### src/rtl/keypad_alu_sequencer.sv
// Keypad-loaded register file feeding a small ALU with a start/busy/done handshake.
// Operations read two registers, optionally write back, and report carry/zero/overflow.
module keypad_alu_sequencer #(
  parameter int DATA_W = 8,
  parameter int NREGS  = 4,
  parameter int AW     = $clog2(NREGS)
) (
  input  logic              clk,
  input  logic              reset,
  input  logic              key_valid,
  input  logic [3:0]        key_code,
  input  logic [AW-1:0]     key_addr,
  input  logic              start,
  input  logic [2:0]        op,
  input  logic [AW-1:0]     addr_a,
  input  logic [AW-1:0]     addr_b,
  input  logic [AW-1:0]     addr_d,
  input  logic              wb_en,
  output logic              busy,
  output logic              done,
  output logic [DATA_W-1:0] result,
  output logic              carry,
  output logic              zero,
  output logic              overflow,
  output logic              key_drop
);

  localparam int CW = $clog2(DATA_W);

  typedef enum logic [1:0] {
    S_IDLE = 2'd0,
    S_EXEC = 2'd1,
    S_MUL  = 2'd2,
    S_DONE = 2'd3
  } state_t;

  state_t                state_r, state_next_s;
  logic [DATA_W-1:0]     rf_r [NREGS];
  logic [DATA_W-1:0]     a_r, b_r;
  logic [2:0]            op_r;
  logic [AW-1:0]         addr_d_r;
  logic                  wb_en_r;
  logic [2*DATA_W-1:0]   mul_acc_r, mul_mcand_r, mul_sum_s;
  logic [DATA_W-1:0]     mul_mplier_r;
  logic [CW-1:0]         cnt_r;
  logic                  busy_r, done_r, carry_r, zero_r, overflow_r, key_drop_r;
  logic [DATA_W-1:0]     result_r;
  logic                  mul_last_s, finish_s, wb_fire_s, accept_s;
  logic [DATA_W:0]       ext_s;
  logic [DATA_W-1:0]     alu_res_s;
  logic                  alu_carry_s, alu_ovf_s, alu_zero_s;

  assign accept_s   = (state_r == S_IDLE) && start;
  assign mul_last_s = (state_r == S_MUL) && (cnt_r == CW'(DATA_W - 1));
  assign finish_s   = (state_r == S_EXEC) || mul_last_s;
  assign wb_fire_s  = finish_s && wb_en_r;
  assign mul_sum_s  = mul_acc_r + (mul_mplier_r[0] ? mul_mcand_r : {(2*DATA_W){1'b0}});

  // Next-state selection for the operation sequencer
  always_comb begin
    state_next_s = state_r;
    case (state_r)
      S_IDLE: begin
        if (start) state_next_s = (op == 3'b111) ? S_MUL : S_EXEC;
        else       state_next_s = S_IDLE;
      end
      S_EXEC: state_next_s = S_DONE;
      S_MUL: begin
        if (mul_last_s) state_next_s = S_DONE;
        else            state_next_s = S_MUL;
      end
      S_DONE:  state_next_s = S_IDLE;
      default: state_next_s = S_IDLE;
    endcase
  end

  // ALU result and flags for the finishing cycle of an operation
  always_comb begin
    ext_s       = {(DATA_W+1){1'b0}};
    alu_res_s   = {DATA_W{1'b0}};
    alu_carry_s = 1'b0;
    alu_ovf_s   = 1'b0;
    case (op_r)
      3'b000: begin
        ext_s       = {1'b0, a_r} + {1'b0, b_r};
        alu_res_s   = ext_s[DATA_W-1:0];
        alu_carry_s = ext_s[DATA_W];
        alu_ovf_s   = (a_r[DATA_W-1] == b_r[DATA_W-1]) && (alu_res_s[DATA_W-1] != a_r[DATA_W-1]);
      end
      3'b001: begin
        // bit DATA_W of the extended difference is the borrow
        ext_s       = {1'b0, a_r} - {1'b0, b_r};
        alu_res_s   = ext_s[DATA_W-1:0];
        alu_carry_s = ext_s[DATA_W];
        alu_ovf_s   = (a_r[DATA_W-1] != b_r[DATA_W-1]) && (alu_res_s[DATA_W-1] != a_r[DATA_W-1]);
      end
      3'b010: alu_res_s = a_r & b_r;
      3'b011: alu_res_s = a_r | b_r;
      3'b100: alu_res_s = a_r ^ b_r;
      3'b101: begin
        alu_res_s   = {a_r[DATA_W-2:0], 1'b0};
        alu_carry_s = a_r[DATA_W-1];
      end
      3'b110: begin
        alu_res_s   = {1'b0, a_r[DATA_W-1:1]};
        alu_carry_s = a_r[0];
      end
      3'b111: begin
        alu_res_s   = mul_sum_s[DATA_W-1:0];
        alu_carry_s = |mul_sum_s[2*DATA_W-1:DATA_W];
      end
      default: alu_res_s = {DATA_W{1'b0}};
    endcase
    alu_zero_s = (alu_res_s == {DATA_W{1'b0}});
  end

  // State register and handshake outputs
  always_ff @(posedge clk) begin
    if (reset) begin
      state_r <= S_IDLE;
      busy_r  <= 1'b0;
      done_r  <= 1'b0;
    end else begin
      state_r <= state_next_s;
      busy_r  <= (state_next_s != S_IDLE);
      done_r  <= (state_next_s == S_DONE);
    end
  end

  // Operand capture on acceptance and shift-add multiply iterations
  always_ff @(posedge clk) begin
    if (reset) begin
      a_r          <= {DATA_W{1'b0}};
      b_r          <= {DATA_W{1'b0}};
      op_r         <= 3'b000;
      addr_d_r     <= {AW{1'b0}};
      wb_en_r      <= 1'b0;
      mul_acc_r    <= {(2*DATA_W){1'b0}};
      mul_mcand_r  <= {(2*DATA_W){1'b0}};
      mul_mplier_r <= {DATA_W{1'b0}};
      cnt_r        <= {CW{1'b0}};
    end else if (accept_s) begin
      a_r          <= rf_r[addr_a];
      b_r          <= rf_r[addr_b];
      op_r         <= op;
      addr_d_r     <= addr_d;
      wb_en_r      <= wb_en;
      mul_acc_r    <= {(2*DATA_W){1'b0}};
      mul_mcand_r  <= {{DATA_W{1'b0}}, rf_r[addr_a]};
      mul_mplier_r <= rf_r[addr_b];
      cnt_r        <= {CW{1'b0}};
    end else if (state_r == S_MUL) begin
      mul_acc_r    <= mul_sum_s;
      mul_mcand_r  <= {mul_mcand_r[2*DATA_W-2:0], 1'b0};
      mul_mplier_r <= {1'b0, mul_mplier_r[DATA_W-1:1]};
      cnt_r        <= cnt_r + {{(CW-1){1'b0}}, 1'b1};
    end
  end

  // Result/flag hold registers and key-drop pulse
  always_ff @(posedge clk) begin
    if (reset) begin
      result_r   <= {DATA_W{1'b0}};
      carry_r    <= 1'b0;
      zero_r     <= 1'b0;
      overflow_r <= 1'b0;
      key_drop_r <= 1'b0;
    end else begin
      key_drop_r <= wb_fire_s && key_valid && (key_addr == addr_d_r);
      if (finish_s) begin
        result_r   <= alu_res_s;
        carry_r    <= alu_carry_s;
        zero_r     <= alu_zero_s;
        overflow_r <= alu_ovf_s;
      end
    end
  end

  // Register file: writeback takes priority over a key write to the same register
  always_ff @(posedge clk) begin
    if (reset) begin
      for (int i = 0; i < NREGS; i++) rf_r[i] <= {DATA_W{1'b0}};
    end else begin
      for (int i = 0; i < NREGS; i++) begin
        if (wb_fire_s && (addr_d_r == AW'(i)))
          rf_r[i] <= alu_res_s;
        else if (key_valid && (key_addr == AW'(i)))
          rf_r[i] <= DATA_W'(key_code);
      end
    end
  end

  assign busy     = busy_r;
  assign done     = done_r;
  assign result   = result_r;
  assign carry    = carry_r;
  assign zero     = zero_r;
  assign overflow = overflow_r;
  assign key_drop = key_drop_r;

endmodule

### config.mk
export PLATFORM = ihp-sg13g2
export DESIGN_NAME = keypad_alu_sequencer
export DESIGN_NICKNAME = d
export VERILOG_FILES = /design/src/rtl/keypad_alu_sequencer.sv
export SDC_FILE = /design/constraint.sdc
export NUM_CORES = 1
export LEC_CHECK = 0
export BUFFER_PORTS_ARGS = -buffer_cell sg13g2_buf_4
export CORE_MARGIN = 20
export CORE_UTILIZATION = 56
export DETAILED_ROUTE_END_ITERATION = 12
export MAX_ROUTING_LAYER = Metal4
export PLACE_DENSITY = 0.77
export SLEW_MARGIN = 20
export SYNTH_ARGS = -nofsm -noshare
export SYNTH_HDL_FRONTEND = slang
export SYNTH_SLANG_ARGS = --single-unit
### constraint.sdc
create_clock -name clk -period 4.6 [get_ports clk]
set_input_delay 0.92 -clock clk [delete_from_list [all_inputs] [get_ports clk]]
set_output_delay 0.92 -clock clk [all_outputs]
set_load 0.02 [all_outputs]
### ihp-sg13g2_excerpts/config.mk
# Excerpt of ihp-sg13g2/config.mk
# The design's config.mk overrides what is set with ?=.
export DONT_USE_CELLS += \
sg13g2_lgcp_1 \
sg13g2_sighold \
sg13g2_slgcp_1 \
sg13g2_dfrbp_2
export IO_PLACER_V ?= Metal2
export IO_PLACER_H ?= Metal3
export CORE_MARGIN ?= 17.5
export PLACE_DENSITY ?= 0.65
export MIN_ROUTING_LAYER    ?= Metal2
export MAX_ROUTING_LAYER    ?= Metal5
### ihp-sg13g2_excerpts/tech.lef
# Excerpt of ihp-sg13g2/lef/sg13g2_tech.lef
LAYER Metal2
  TYPE ROUTING ;
  DIRECTION VERTICAL ;
  PITCH 0.48 ;
  WIDTH 0.20 ;
END Metal2
LAYER Metal3
  TYPE ROUTING ;
  DIRECTION HORIZONTAL ;
  PITCH 0.42 ;
  WIDTH 0.20 ;
END Metal3
LAYER Metal4
  TYPE ROUTING ;
  DIRECTION VERTICAL ;
  PITCH 0.48 ;
  WIDTH 0.20 ;
END Metal4
LAYER Metal5
  TYPE ROUTING ;
  DIRECTION HORIZONTAL ;
  PITCH 0.42 ;
  WIDTH 0.20 ;
END Metal5
# Excerpt of ihp-sg13g2/lef/sg13g2_stdcell.lef
SITE CoreSite
  CLASS CORE ;
  SIZE 0.48 BY 3.78 ;
END CoreSite
### ihp-sg13g2_excerpts/setRC.tcl
# Excerpt of ihp-sg13g2/setRC.tcl
# kohm/um and pF/um, for estimates until the routed wires are extracted.
set_layer_rc -layer Metal2 -resistance 2.53519E-03 -capacitance 1.69121E-04
set_layer_rc -layer Metal3 -resistance 1.54329E-03 -capacitance 1.82832E-04
set_layer_rc -layer Metal4 -resistance 6.31424E-04 -capacitance 1.66454E-04
set_layer_rc -layer Metal5 -resistance 6.84051E-04 -capacitance 8.57431E-05
set_wire_rc -signal -resistance 2.07259E-03 -capacitance 1.73072E-04
set_wire_rc -clock -resistance 2.48603E-03 -capacitance 1.44812E-04
### ihp-sg13g2_excerpts/cells.lib
/* An excerpt, not the whole library; the values are those that the flow read. Cells: for some kinds
   of gate, the type with the most instances after synthesis of run 1. Some cells of the worst setup
   path after layout of run 1 are included. Delay tables are given for some arcs of that path. Of an
   arc's conditions, only those that set its delay on the path are kept. Everything else is left
   out. */
/* ihp-sg13g2/lib/sg13g2_stdcell_typ_1p20V_25C.lib */
library (sg13g2_stdcell_typ_1p20V_25C) {
  delay_model : table_lookup;
  capacitive_load_unit (1,pf);
  leakage_power_unit : "1pW";
  time_unit : "1ns";
  voltage_unit : "1V";
  nom_temperature : 25;
  nom_voltage : 1.2;
  operating_conditions (sg13g2_stdcell_typ_1p20V_25C) {
    process : 1;
    temperature : 25;
    voltage : 1.2;
  }
  lu_table_template (TIMING_DELAY_7x7ds1) {
    variable_1 : input_net_transition;
    variable_2 : total_output_net_capacitance;
  }
  cell (sg13g2_a21oi_1) {
    area : 9.072;
    cell_leakage_power : 114.477;
    pin (Y) {
      direction : "output";
      function : "!((A1*A2)+B1)";
    }
    pin (A1) {
      direction : "input";
      capacitance : 0.00301392;
      rise_capacitance : 0.00298592;
      fall_capacitance : 0.00304192;
    }
    pin (A2) {
      direction : "input";
      capacitance : 0.00304949;
      rise_capacitance : 0.00309582;
      fall_capacitance : 0.00300316;
    }
    pin (B1) {
      direction : "input";
      capacitance : 0.00287829;
      rise_capacitance : 0.0029488;
      fall_capacitance : 0.00280779;
    }
  }
  cell (sg13g2_a22oi_1) {
    area : 10.8486;
    pin (Y) {
      direction : "output";
      function : "!((A1*A2)+(B1*B2))";
      timing () {
        related_pin : "A2";
        timing_sense : negative_unate;
        timing_type : combinational;
        when : "(A1 * B1)";
        cell_rise (TIMING_DELAY_7x7ds1) {
          index_1 ("0.0186, 0.0966, 0.174, 0.3294, 0.6408, 1.263, 2.5074");
          index_2 ("0.001, 0.0234, 0.039, 0.0648, 0.108, 0.18, 0.3");
          values ( \
            "0.0613914, 0.19217, 0.281642, 0.430346, 0.678371, 1.09188, 1.78201", \
            "0.0914372, 0.225951, 0.315976, 0.46448, 0.713476, 1.12657, 1.81727", \
            "0.110246, 0.254308, 0.345001, 0.493732, 0.742196, 1.15669, 1.84546", \
            "0.135567, 0.304329, 0.400462, 0.552075, 0.801306, 1.21529, 1.90483", \
            "0.166234, 0.383976, 0.495571, 0.660718, 0.918833, 1.33579, 2.02576", \
            "0.19977, 0.497113, 0.636707, 0.833165, 1.12242, 1.56313, 2.26241", \
            "0.24372, 0.647254, 0.836079, 1.09066, 1.4424, 1.95054, 2.70573" \
          );
        }
      }
    }
    pin (A1) {
      direction : "input";
      capacitance : 0.00310361;
      rise_capacitance : 0.00308057;
      fall_capacitance : 0.00312665;
    }
    pin (A2) {
      direction : "input";
      capacitance : 0.00309569;
      rise_capacitance : 0.00314706;
      fall_capacitance : 0.00304433;
    }
    pin (B1) {
      direction : "input";
      capacitance : 0.00303787;
      rise_capacitance : 0.00317505;
      fall_capacitance : 0.0029007;
    }
    pin (B2) {
      direction : "input";
      capacitance : 0.00301539;
      rise_capacitance : 0.00307879;
      fall_capacitance : 0.002952;
    }
  }
  cell (sg13g2_dfrbpq_1) {
    area : 48.9888;
    cell_leakage_power : 510.516;
    pin (Q) {
      direction : "output";
      function : "IQ";
      timing () {
        related_pin : "CLK";
        timing_sense : non_unate;
        timing_type : rising_edge;
        cell_rise (TIMING_DELAY_7x7ds1) {
          index_1 ("0.0186, 0.0966, 0.174, 0.3294, 0.6408, 1.263, 2.5074");
          index_2 ("0.001, 0.0234, 0.039, 0.0648, 0.108, 0.18, 0.3");
          values ( \
            "0.156312, 0.221556, 0.264872, 0.336742, 0.456284, 0.655461, 0.98727", \
            "0.193883, 0.259702, 0.303134, 0.374646, 0.494267, 0.693571, 1.02603", \
            "0.219552, 0.28525, 0.328671, 0.400172, 0.519756, 0.718981, 1.05283", \
            "0.258003, 0.323679, 0.367198, 0.438686, 0.558207, 0.75734, 1.0894", \
            "0.313349, 0.378983, 0.422406, 0.494019, 0.613563, 0.812697, 1.14462", \
            "0.389671, 0.455303, 0.498808, 0.570266, 0.689911, 0.889149, 1.22102", \
            "0.492522, 0.55849, 0.601935, 0.673454, 0.793027, 0.992345, 1.32417" \
          );
        }
      }
    }
    pin (CLK) {
      direction : "input";
      capacitance : 0.00276968;
      rise_capacitance : 0.00296935;
      fall_capacitance : 0.00253673;
    }
    pin (D) {
      direction : "input";
      capacitance : 0.00141962;
      rise_capacitance : 0.00140953;
      fall_capacitance : 0.00142972;
    }
    pin (RESET_B) {
      direction : "input";
      capacitance : 0.00508666;
      rise_capacitance : 0.00509659;
      fall_capacitance : 0.00507838;
    }
    ff (IQ,IQN) {
      clear : "RESET_B'";
      clocked_on : "CLK";
      next_state : "D";
    }
  }
  cell (sg13g2_inv_1) {
    area : 5.4432;
    pin (Y) {
      direction : "output";
      function : "!(A)";
      timing () {
        related_pin : "A";
        timing_sense : negative_unate;
        timing_type : combinational;
        cell_fall (TIMING_DELAY_7x7ds1) {
          index_1 ("0.0186, 0.0966, 0.174, 0.3294, 0.6408, 1.263, 2.5074");
          index_2 ("0.001, 0.0234, 0.039, 0.0648, 0.108, 0.18, 0.3");
          values ( \
            "0.0198838, 0.0721482, 0.106608, 0.163526, 0.258838, 0.417664, 0.68239", \
            "0.0396842, 0.11785, 0.155482, 0.21366, 0.309006, 0.467732, 0.732414", \
            "0.0504068, 0.151895, 0.196172, 0.259858, 0.357974, 0.517016, 0.781368", \
            "0.0639681, 0.20284, 0.259958, 0.33725, 0.447722, 0.613551, 0.87889", \
            "0.0825663, 0.278092, 0.355484, 0.457674, 0.59548, 0.788178, 1.07181", \
            "0.10692, 0.382434, 0.493138, 0.633677, 0.820791, 1.06594, 1.40599", \
            "0.138582, 0.518518, 0.678865, 0.883179, 1.1421, 1.4823, 1.92415" \
          );
        }
      }
    }
    pin (A) {
      direction : "input";
      capacitance : 0.00286745;
      rise_capacitance : 0.0029192;
      fall_capacitance : 0.00281571;
    }
  }
  cell (sg13g2_nand2_1) {
    area : 7.2576;
    cell_leakage_power : 81.2456;
    pin (Y) {
      direction : "output";
      function : "!(A*B)";
    }
    pin (A) {
      direction : "input";
      capacitance : 0.00288593;
      rise_capacitance : 0.00292764;
      fall_capacitance : 0.00284422;
    }
    pin (B) {
      direction : "input";
      capacitance : 0.00297812;
      rise_capacitance : 0.00309603;
      fall_capacitance : 0.0028602;
    }
  }
  cell (sg13g2_nor2_1) {
    area : 7.2576;
    cell_leakage_power : 82.9235;
    pin (Y) {
      direction : "output";
      function : "!(A+B)";
    }
    pin (A) {
      direction : "input";
      capacitance : 0.00304068;
      rise_capacitance : 0.00301218;
      fall_capacitance : 0.00306918;
    }
    pin (B) {
      direction : "input";
      capacitance : 0.00291906;
      rise_capacitance : 0.00299277;
      fall_capacitance : 0.00284534;
    }
  }
  cell (sg13g2_o21ai_1) {
    area : 9.072;
    cell_leakage_power : 126.64;
    pin (Y) {
      direction : "output";
      function : "!((A1+A2)*B1)";
    }
    pin (A1) {
      direction : "input";
      capacitance : 0.00337155;
      rise_capacitance : 0.00346418;
      fall_capacitance : 0.00327892;
    }
    pin (A2) {
      direction : "input";
      capacitance : 0.0033406;
      rise_capacitance : 0.00352754;
      fall_capacitance : 0.00315366;
    }
    pin (B1) {
      direction : "input";
      capacitance : 0.00320963;
      rise_capacitance : 0.00329962;
      fall_capacitance : 0.00311964;
    }
  }
}
### The excerpt's cells in the synthesized netlist of run 1

Instances and area
* nand2_1: count 138, area 1001.5 µm²
* dfrbpq_1: count 113, area 5535.7 µm²
* nor2_1: count 101, area 733.0 µm²
* a21oi_1: count 86, area 780.2 µm²
* o21ai_1: count 80, area 725.8 µm²
* a22oi_1: count 41, area 444.8 µm²
* inv_1: count 28, area 152.4 µm²
* types not in the excerpt (32): count 431, area 5212.8 µm²
* total: count 1018, area 14586.2 µm²

### Slew, load and delay along the final worst setup path of run 1

Loads are pin plus wire capacitance. Wire resistance can move a delay away from a plain table lookup.

* kind: register to register
* launch clock arrival: 0.3612 ns

Arc by arc
* dfrbpq_1: timing arc CLK to Q, edges rise to rise, wire delay to the input 0.0000 ns, slew at the input 0.0238 ns, output load 0.0159 pF, cell delay 0.2021 ns
* inv_1: timing arc A to Y, edges rise to fall, wire delay to the input 0.0002 ns, slew at the input 0.0726 ns, output load 0.0145 pF, cell delay 0.0757 ns
* nor2_1: timing arc B to Y, edges fall to rise, wire delay to the input 0.0000 ns, slew at the input 0.0603 ns, output load 0.0334 pF, cell delay 0.2444 ns
* and3_1: timing arc C to X, edges rise to rise, wire delay to the input 0.0004 ns, slew at the input 0.2848 ns, output load 0.0160 pF, cell delay 0.2287 ns
* nand2_1: timing arc B to Y, edges rise to fall, wire delay to the input 0.0002 ns, slew at the input 0.0840 ns, output load 0.0042 pF, cell delay 0.0706 ns
* o21ai_1: timing arc B1 to Y, edges fall to rise, wire delay to the input 0.0000 ns, slew at the input 0.0454 ns, output load 0.0198 pF, cell delay 0.1049 ns
* nand2_1: timing arc B to Y, edges rise to fall, wire delay to the input 0.0002 ns, slew at the input 0.2228 ns, output load 0.0222 pF, cell delay 0.2050 ns
* nor3_1: timing arc C to Y, edges fall to rise, wire delay to the input 0.0002 ns, slew at the input 0.1646 ns, output load 0.0451 pF, cell delay 0.5018 ns
* a21oi_1: timing arc B1 to Y, edges rise to fall, wire delay to the input 0.0001 ns, slew at the input 0.5799 ns, output load 0.0280 pF, cell delay 0.2893 ns
* or2_1: timing arc B to X, edges fall to fall, wire delay to the input 0.0004 ns, slew at the input 0.2141 ns, output load 0.0413 pF, cell delay 0.2583 ns
* a22oi_1: timing arc A2 to Y, edges fall to rise, wire delay to the input 0.0003 ns, slew at the input 0.1390 ns, output load 0.0039 pF, cell delay 0.1201 ns
* nor2_1: timing arc B to Y, edges rise to fall, wire delay to the input 0.0000 ns, slew at the input 0.1204 ns, output load 0.0051 pF, cell delay 0.0619 ns

* data arrival time: 2.7260 ns
* required time: 4.8471 ns
* slack: 2.1211 ns

==> results of run 1 <==
[logic make-up after synthesis]
family                    Yosys count  synth area share, %
xor gates and xnor gates           55                5.473
buffers and inverters             139                8.197
other                               1              0.04976
DFF                               113                37.95
muxes                              26                5.560
AOI/OAI and AO/OA                 261                18.39
and+or+nand+nor                   423                24.38
[report_power, final]
group          switching, µW  internal [µW]  total (µW)
Clock                    414           1040        1450
Combinational            138           78.9         217
Sequential              16.6           1370        1390
[worst paths after layout]
kind         startpoint         end  slack, ns  depth (start not counted)
max          state_r[1]  rf_r[2][4]       2.12                         11
min          rf_r[0][3]  rf_r[0][3]       0.30                          2
max reg2reg  state_r[1]  rf_r[2][4]       2.12                         11
min reg2reg  rf_r[0][3]  rf_r[0][3]       0.30                          2
[sequential cells by signal, summed over array words and instances (netlist names), 2 cells and up]
name          flops
state_r           2
mul_mplier_r      8
op_r              3
addr_d_r          2
result            8
mul_acc_r        16
cnt_r             3
b_r               8
a_r               8
mul_mcand_r      16
rf_r             32
[metal layers]
layer | vias to the layer above | share of wire [%]
Metal3 | 226 | 46
Metal4 | 0 | 4.0
Metal5 | - | 0
Metal2 | 3461 | 50
Metal1 | 3848 | -
[worst max-delay path, cell delays in order (launching register included)]
cell      delay (ns)
dfrbpq_1        0.20
inv_1           0.08
nor2_1          0.24
and3_1          0.23
nand2_1         0.07
o21ai_1         0.10
nand2_1         0.20
nor3_1          0.50
a21oi_1         0.29
or2_1           0.26
a22oi_1         0.12
nor2_1          0.06
[cell usage after synthesis (28+ instances only)]
| master | count | area (µm²) |
|---|---|---|
| a21o_1 | 29 | 368.3 |
| a21oi_1 | 86 | 780.2 |
| a22oi_1 | 41 | 444.8 |
| buf_1 | 80 | 580.6 |
| dfrbpq_1 | 113 | 5536 |
| inv_1 | 28 | 152.4 |
| nand2_1 | 138 | 1002 |
| nand3_1 | 44 | 399.2 |
| nor2_1 | 101 | 733.0 |
| nor3_1 | 28 | 254.0 |
| o21ai_1 | 80 | 725.8 |
| xnor2_1 | 35 | 508.0 |
[per-stage QoR]
step | total power, µW | util (%) | hold WS, ns
after floorplan | 1541 | - | 0.2759
after global placement | 1607 | 61.75 | 0.2913
after detailed placement | 1609 | 61.75 | 0.2948
after CTS | 3058 | 68.11 | 0.3027
after global routing | 3137 | 68.11 | 0.3154
final | 3056 | 68.11 | 0.3009
[layout make-up]
type / instances / area, µm²
Fill cell: 1231 / 7947
Timing Repair Buffer: 105 / 1002
Multi-Input combinational cell: 765 / 7849
Inverter: 32 / 181.4
Tie cell: 113 / 820.1
Clock inverter: 15 / 81.65
Clock buffer: 49 / 1504
Sequential cell: 113 / 5536
==> flow_summary.toml, run 1 <==
[layout]
final_nets = 1199
drive_gt1_share_pct = 8.054
antenna_cells = 0
final_common_cell = "nand2_1"
final_area_um2 = 16970
final_cells = 1192
final_cell_mix = "nand2_1, dfrbpq_1, tiehi, nor2_1, a21oi_1"
area_delta_synth_final_pct = 16.36

[power]
p_leak_uw = 0.5939
powerDensity_nw_per_um2 = 180.1
vdd.ir_drop.worst_mv = 3.573

[grt]
grt_overflow = 0
top_usage_layer = "Metal2"
use_metal3_pct = 16.39
grt_pass1_vias = 7609
use_metal4_pct = 0.1984
grt_pass1_wl_mm = 47.76
grt_max_degree = 17
grt.total_usage_pct = 13.88
use_metal2_pct = 24.35
antenna_found_initial = 0

[cts]
cts_buffers = 49
tritoncts = "done"
hold_buffers = 0
cts.sink_count = 113
postCtsSetupRepairBufs = 0
post_cts_resized = 0
path_clk_slew_ns = 0.03
cts.path.max_buffers = 3
cts_root_buffer = "buf_8"
htreeDepth = 5
clock_latency_ns = 0.37

[routing]
wl_metal3_mm = 13.57
vias = 7535
drc = 0
dr_wl_metal4_mm = 1.189
metal2Wirelength_mm = 14.94
drt_first_iter_violations = 457
routed_wl_mm = 29.71
drtPass1Iterations = 5
via_per_inst = 6.321
post_drt_wl_per_cell_um = 24.92
ant_nets = 0

[die]
start_util_pct = 58.54
pin_count = 34
die_h_um = 201.4
fp.dieArea_um2 = 40560
coreArea_um2 = 24920
num_rows = 41
fp.dieW_um = 201.4
taps = 0

[sta]
hold_viol_final = 0
fin_worst_skew_ns = 0.01708
drv_fanout = 1
slew_violations = 0
setup_viol = 0
period_share_pct = 53.89
setup_slack_ns = 2.121
fmax_ghz = 0.4034
post-route-min-period_ns = 2.479
tns_ns = 0
max_slew_margin_pct = 73.47
tightest_slew_ns = 0.6651
grt_setup_unrepaired = "false"

[place]
post-dp-hpwl_mm = 22.55
gp_congestion = 0.6186
port_buffers = 33
postPlaceCellArea_um2 = 15390
placedCellCount = 1128
pre_cts_ws_ns = 2.248

[synthesis]
yosysSeqAreaShare_pct = 37.95
yosys_register_bits = 113
synth_ff_type = "dfrbpq_1"
synth_area_per_cell_um2 = 14.33
postSynthCellCount = 1018
yosysWarnings = 1
syn_area_um2 = 14590
yosysUniqueCellTypes = 39

[flow_run]
drv_cap = 0

[min_path]
hp-class = "reg -> reg"

[run_status]
outcome = "complete, but fails checks"
violations = "fanout limit"

[worst_setup_path]
cp_data_arrival_time_ns = 2.73
cp_max_fo = 8
critPathLaunchType = "register"
path_class = "reg -> reg"
critPathRequiredTime_ns = 4.85
cp-end-kind = "register"
Note: power is estimated with default switching activity, not from simulation.
==> inputs of run 2 (changes only) <==
- clock period: 4.6 -> 2.34 ns (I/O delays scaled with it)
==> run 2 against run 1 <==
  * The flow still finishes with violations (fanout limit)
  * Via count rose by 2.6%
  * Core utilization rose by 0.74 points
  * Clock-buffer cell count did not move
==> flow_summary.toml, run 2 (synthesized netlist as in run 1, its figures left out) <==
[run_status]
outcome = "complete, but fails checks"
violations = "fanout limit"

[place]
port_buffers = 33
gp_congestion = 0.6193
post-dp-hpwl_mm = 23.14
pre_cts_ws_ns = 0.1099
placedCellCount = 1148

[worst_setup_path]
crit_buf_inv = 2
cp_data_arrival_time_ns = 2.47
crit_cells = 13
cp-startpoint = "mul_mcand_r[0]"
cp-end-kind = "register"
crit_path_end = "carry"
cpPeakStageDelay_ns = 0.23
critPathRequiredTime_ns = 2.56
path_common_cell = "a221oi_1"
critPathSlowestCell = "dfrbpq_1"
crit_chain = "a22oi_1 -> o21ai_1 -> nand4_1 -> buf_1 -> a221oi_1 -> a21o_2 -> a221oi_1 -> nor4_2 -> buf_1 -> nor4_1 -> or2_2 -> nor4_2 -> a221oi_1"
rr_worst_depth = 13
reg2reg_from = "mul_mcand_r[0]"
rrSetupSlack_ns = 0.09
path_class = "reg -> reg"
critPathLaunchType = "register"
reg2reg_to = "carry"
cp_max_fo = 7
crit_family = "compound AO/OA/AOI/OAI gates"

[power]
switching_power_uw = 1120
vdd.ir_drop.worst_mv = 7.731
p_leak_uw = 0.5886
seq_power_share_pct = 45.3
power.internal_uw = 4893
powerDensity_nw_per_um2 = 350.5
swShare_pct = 18.62
clockPowerShare_pct = 47.5
comb_power_share_pct = 7.2
p_total_uw = 6014

[sta]
post-route-min-period_ns = 2.249
slew_violations = 0
whs_ns = 0.2751
fin_worst_skew_ns = 0.01183
max_slew_margin_pct = 84.76
tns_ns = 0
setup_viol = 0
tightest_slew_ns = 0.3820
period_share_pct = 96.10
setup_slack_ns = 0.09117
drv_fanout = 1
grt_setup_unrepaired = "true"
hold_viol_final = 0
fmax_ghz = 0.4447

[routing]
post_drt_wl_per_cell_um = 24.95
metal2Wirelength_mm = 15.38
top_layer = "Metal4"
dr_wl_metal4_mm = 1.327
vias = 7733
drt_first_iter_violations = 421
routed_wl_mm = 30.37
drtPass1Iterations = 5
via_per_inst = 6.354
ant_nets = 0
drc = 0
wl_metal3_mm = 13.67

[cts]
path_clk_slew_ns = 0.02
cts.path.max_buffers = 3
cts_root_buffer = "buf_8"
clock_latency_ns = 0.37
tritoncts = "done"
cts.sink_count = 113
htreeDepth = 5
hold_buffers = 0
cts_buffers = 49

[layout]
final_cells = 1217
max_flop_register = "rf_r"
final_cell_mix = "nand2_1, dfrbpq_1, tiehi, nor2_1, buf_1"
largest_reg_flops = 32
antenna_cells = 0
final_nets = 1224
reg.largest.list = "rf_r: 32 flops, mul_acc_r: 16 flops, mul_mcand_r: 16 flops"
area_delta_synth_final_pct = 17.62
final_common_cell = "nand2_1"
drive_gt1_share_pct = 8.053

[die]
num_rows = 41
taps = 0
fp.dieArea_um2 = 40560
die_h_um = 201.4
fp.dieW_um = 201.4
pin_count = 34
start_util_pct = 58.54
coreArea_um2 = 24920

[flow_run]
drv_cap = 0

[grt]
grt.total_usage_pct = 14.06
antenna_found_initial = 0
grt_pass1_wl_mm = 48.04
grt_overflow = 0
grt_max_degree = 17
grt_pass1_vias = 7589

[min_path]
hp-class = "in -> reg"
run 2: cell types whose count changed in the layout (fill, tap and decap cells not counted):
cell,delta
buf_1,+23
buf_2,+2
run 2: worst min-delay path: stages:
cell,delay [ns]
buf_4,0.06
nand2_1,0.03
a21oi_1,0.05
run 2: layer usage:
layer,vias to the layer above,track usage [%]
Metal2,3556,24.78
Metal4,0,0.1433
Metal3,273,16.57
Metal1,3904,-
Metal5,-,-
run 2: stage by stage:
step / utilization, % / cell area [µm²]
floorplan: - / 15400
global placement: 62.34 / 15530
detailed placement: 62.34 / 15530
CTS: 68.70 / 17120
global route: 68.85 / 17160
finish: 68.85 / 17160
run 2: area by class of cell:
type                    count  area [µm²]
clock buffers              49        1504
multi-input cells         765        7849
flip-flops and latches    113        5536
clock inverters            15       81.65
inverters                  32       181.4
fillers                  1180        7762
tie cells                 113       820.1
repair buffers            130        1187
run 2: power groups by stage:
stage,logic (µW),clock network [µW],registers [µW]
6_report,432,2860,2730
5_1_grt,473,2980,2730
3_5_place_dp,421,0,2740
4_1_cts,425,2870,2720
2_1_floorplan,288,0,2740
3_3_place_gp,417,0,2740
run 2: worst min path at each step:
| stage | to | start | slack [ns] | depth (start not counted) |
|---|---|---|---|---|
| final | addr_d_r[1] | addr_d[1] | 0.28 | 3 |
| after floorplan | rf_r[0][0] | rf_r[0][0] | 0.28 | 2 |
| after global routing | addr_d_r[0] | addr_d[0] | 0.25 | 3 |
| after detailed placement | rf_r[0][1] | rf_r[0][1] | 0.29 | 2 |
| after CTS | rf_r[3][1] | key_code[1] | 0.25 | 3 |
| after global placement | rf_r[0][1] | rf_r[0][1] | 0.29 | 2 |
run 2: repair_timing:
action                                 in CTS  in global routing
setup buffers                               0                  5
endpoints found under the hold margin       0                  0
resized for setup                           0                  0
setup endpoints to repair                   0                  9
==> inputs of run 3 (changes only) <==
- clock period: 2.34 -> 2.9 ns (I/O delays scaled with it)
==> run 3 against run 2 <==
  * The run still ends with fanout limit unresolved
  * Fmax is 4.7% lower
  * Global-route usage is 0.22 points higher
  * Via count is 0.72% lower
  * Clock skew is 0.0036 ns higher
  * Total power is 20% lower
  * Hold slack better by 0.023 ns
  * Combinational power is 19% lower
  * Sequential power is 19% lower
  * Core utilization is 0.53 points lower
  * Non-clock buffer count is 18 lower
  * Worst setup slack better by 0.45 ns
  * Flip-flop and latch count stayed put
  * Critical path type unchanged
  * Largest cell class unchanged
==> flow_summary.toml, run 3 (synthesized netlist as in run 1, its figures left out) <==
[run_status]
outcome = "complete, but fails checks"
violations = "fanout limit"

[worst_setup_path]
critPathLaunchType = "register"
cp_data_arrival_time_ns = 2.60
cpPeakStageDelay_ns = 0.37
path_class = "reg -> reg"
crit_family = "compound AO/OA/AOI/OAI gates"
cp_max_fo = 7
cp-end-kind = "register"
critPathSlowestCell = "nand4_1"
crit_chain = "a22oi_1 -> o21ai_1 -> nand4_1 -> o21ai_1 -> a21o_1 -> nand3_1 -> xnor2_1 -> a221oi_1 -> nand4_1 -> a22oi_1 -> nor2_1"
crit_buf_inv = 0
critPathRequiredTime_ns = 3.14

[die]
die_h_um = 201.4
fp.dieArea_um2 = 40560
pin_count = 34
num_rows = 41
fp.dieW_um = 201.4
taps = 0
start_util_pct = 58.54
coreArea_um2 = 24920

[power]
vdd.ir_drop.worst_mv = 7.138
switching_power_uw = 888.7
powerDensity_nw_per_um2 = 284.0
p_total_uw = 4836
p_leak_uw = 0.5857
comb_power_share_pct = 7.2
seq_power_share_pct = 45.5
power.internal_uw = 3947
clockPowerShare_pct = 47.3
swShare_pct = 18.38

[flow_run]
drv_cap = 0

[sta]
tns_ns = 0
grt_setup_unrepaired = "false"
max_slew_margin_pct = 76.00
fmax_ghz = 0.4236
post-route-min-period_ns = 2.361
slew_violations = 0
setup_viol = 0
whs_ns = 0.2982
period_share_pct = 81.41
tightest_slew_ns = 0.6017
setup_slack_ns = 0.5392
hold_viol_final = 0
fin_worst_skew_ns = 0.01540
drv_fanout = 1

[layout]
multi_input_area_um2 = 7849
num-fill-cells = 1242
final_common_cell = "nand2_1"
final_nets = 1206
drive_gt1_share_pct = 8.090
max_flop_register = "rf_r"
reg.largest.list = "rf_r: 32 flops, mul_acc_r: 16 flops, mul_mcand_r: 16 flops"
largest_reg_flops = 32
antenna_cells = 0
final_cell_mix = "nand2_1, dfrbpq_1, tiehi, nor2_1, a21oi_1"
area_delta_synth_final_pct = 16.72
final_area_um2 = 17030
seqCellArea_um2 = 5536

[grt]
grt_pass1_wl_mm = 48.82
grt_overflow = 0
grt_max_degree = 17
grt_pass1_vias = 7652
grt.total_usage_pct = 14.28
antenna_found_initial = 0

[place]
pre_cts_ws_ns = 0.5931
post-dp-hpwl_mm = 23.11
postPlaceCellArea_um2 = 15440
port_buffers = 33
gp_congestion = 0.6103

[routing]
vias = 7677
drt_first_iter_violations = 463
routed_wl_mm = 30.79
ant_nets = 0
via_per_inst = 6.403
drc = 0
drtPass1Iterations = 4
post_drt_wl_per_cell_um = 25.68

[cts]
postCtsSetupRepairBufs = 0
cts_buffers = 49
path_clk_slew_ns = 0.02
post_cts_resized = 0
cts_root_buffer = "buf_8"
cts.path.max_buffers = 3
cts.sink_count = 113
clock_latency_ns = 0.37
hold_buffers = 0
htreeDepth = 5
tritoncts = "done"

[min_path]
hp-class = "reg -> reg"
==> run 3: cell types whose count changed in the layout (fill, tap and decap cells not counted) <==
cell   before  now
buf_1      95   78
buf_2       2    1
==> run 3: final timing paths <==
| check | slack, ns | from | endpoint | cells past startpoint |
|---|---|---|---|---|
| max | 0.54 | mul_mcand_r[0] | rf_r[2][7] | 11 |
| min | 0.30 | overflow | overflow | 2 |
| max reg2reg | 0.54 | mul_mcand_r[0] | rf_r[2][7] | 11 |
| min reg2reg | 0.30 | overflow | overflow | 2 |
==> run 3: stage by stage <==
stage,instances,util (%)
after floorplan,1130,-
after global placement,1135,61.96
after detailed placement,1135,61.96
after CTS,1199,68.32
after global routing,1199,68.32
final,1199,68.32
==> run 3: cell type report <==
cell class / count / share of cell area, %
inverters: 32 / 1.066
flip-flops and latches: 113 / 32.51
clock inverters: 15 / 0.4795
repair buffers: 112 / 6.191
clock buffers: 49 / 8.834
tie cells: 113 / 4.817
multi-input cells: 765 / 46.10
==> run 3: worst min-delay path, stage by stage (launching register included) <==
cell	delay, ns
dfrbpq_1	0.18
nand2_1	0.04
a21oi_1	0.05
==> run 3: routing by layer <==
metal   global-route usage (%)  routed length, µm
Metal5                       -                  0
Metal4                  0.1874               1677
Metal3                   16.48              13830
Metal2                   25.57              15280
==> run 3: power by group through the flow <==
stage	Sequential, µW	Combinational (µW)	Clock (µW)
final	2200	349	2290
after floorplan	2210	232	0
after global routing	2200	383	2380
after detailed placement	2220	341	0
after global placement	2210	337	0
after CTS	2200	344	2300
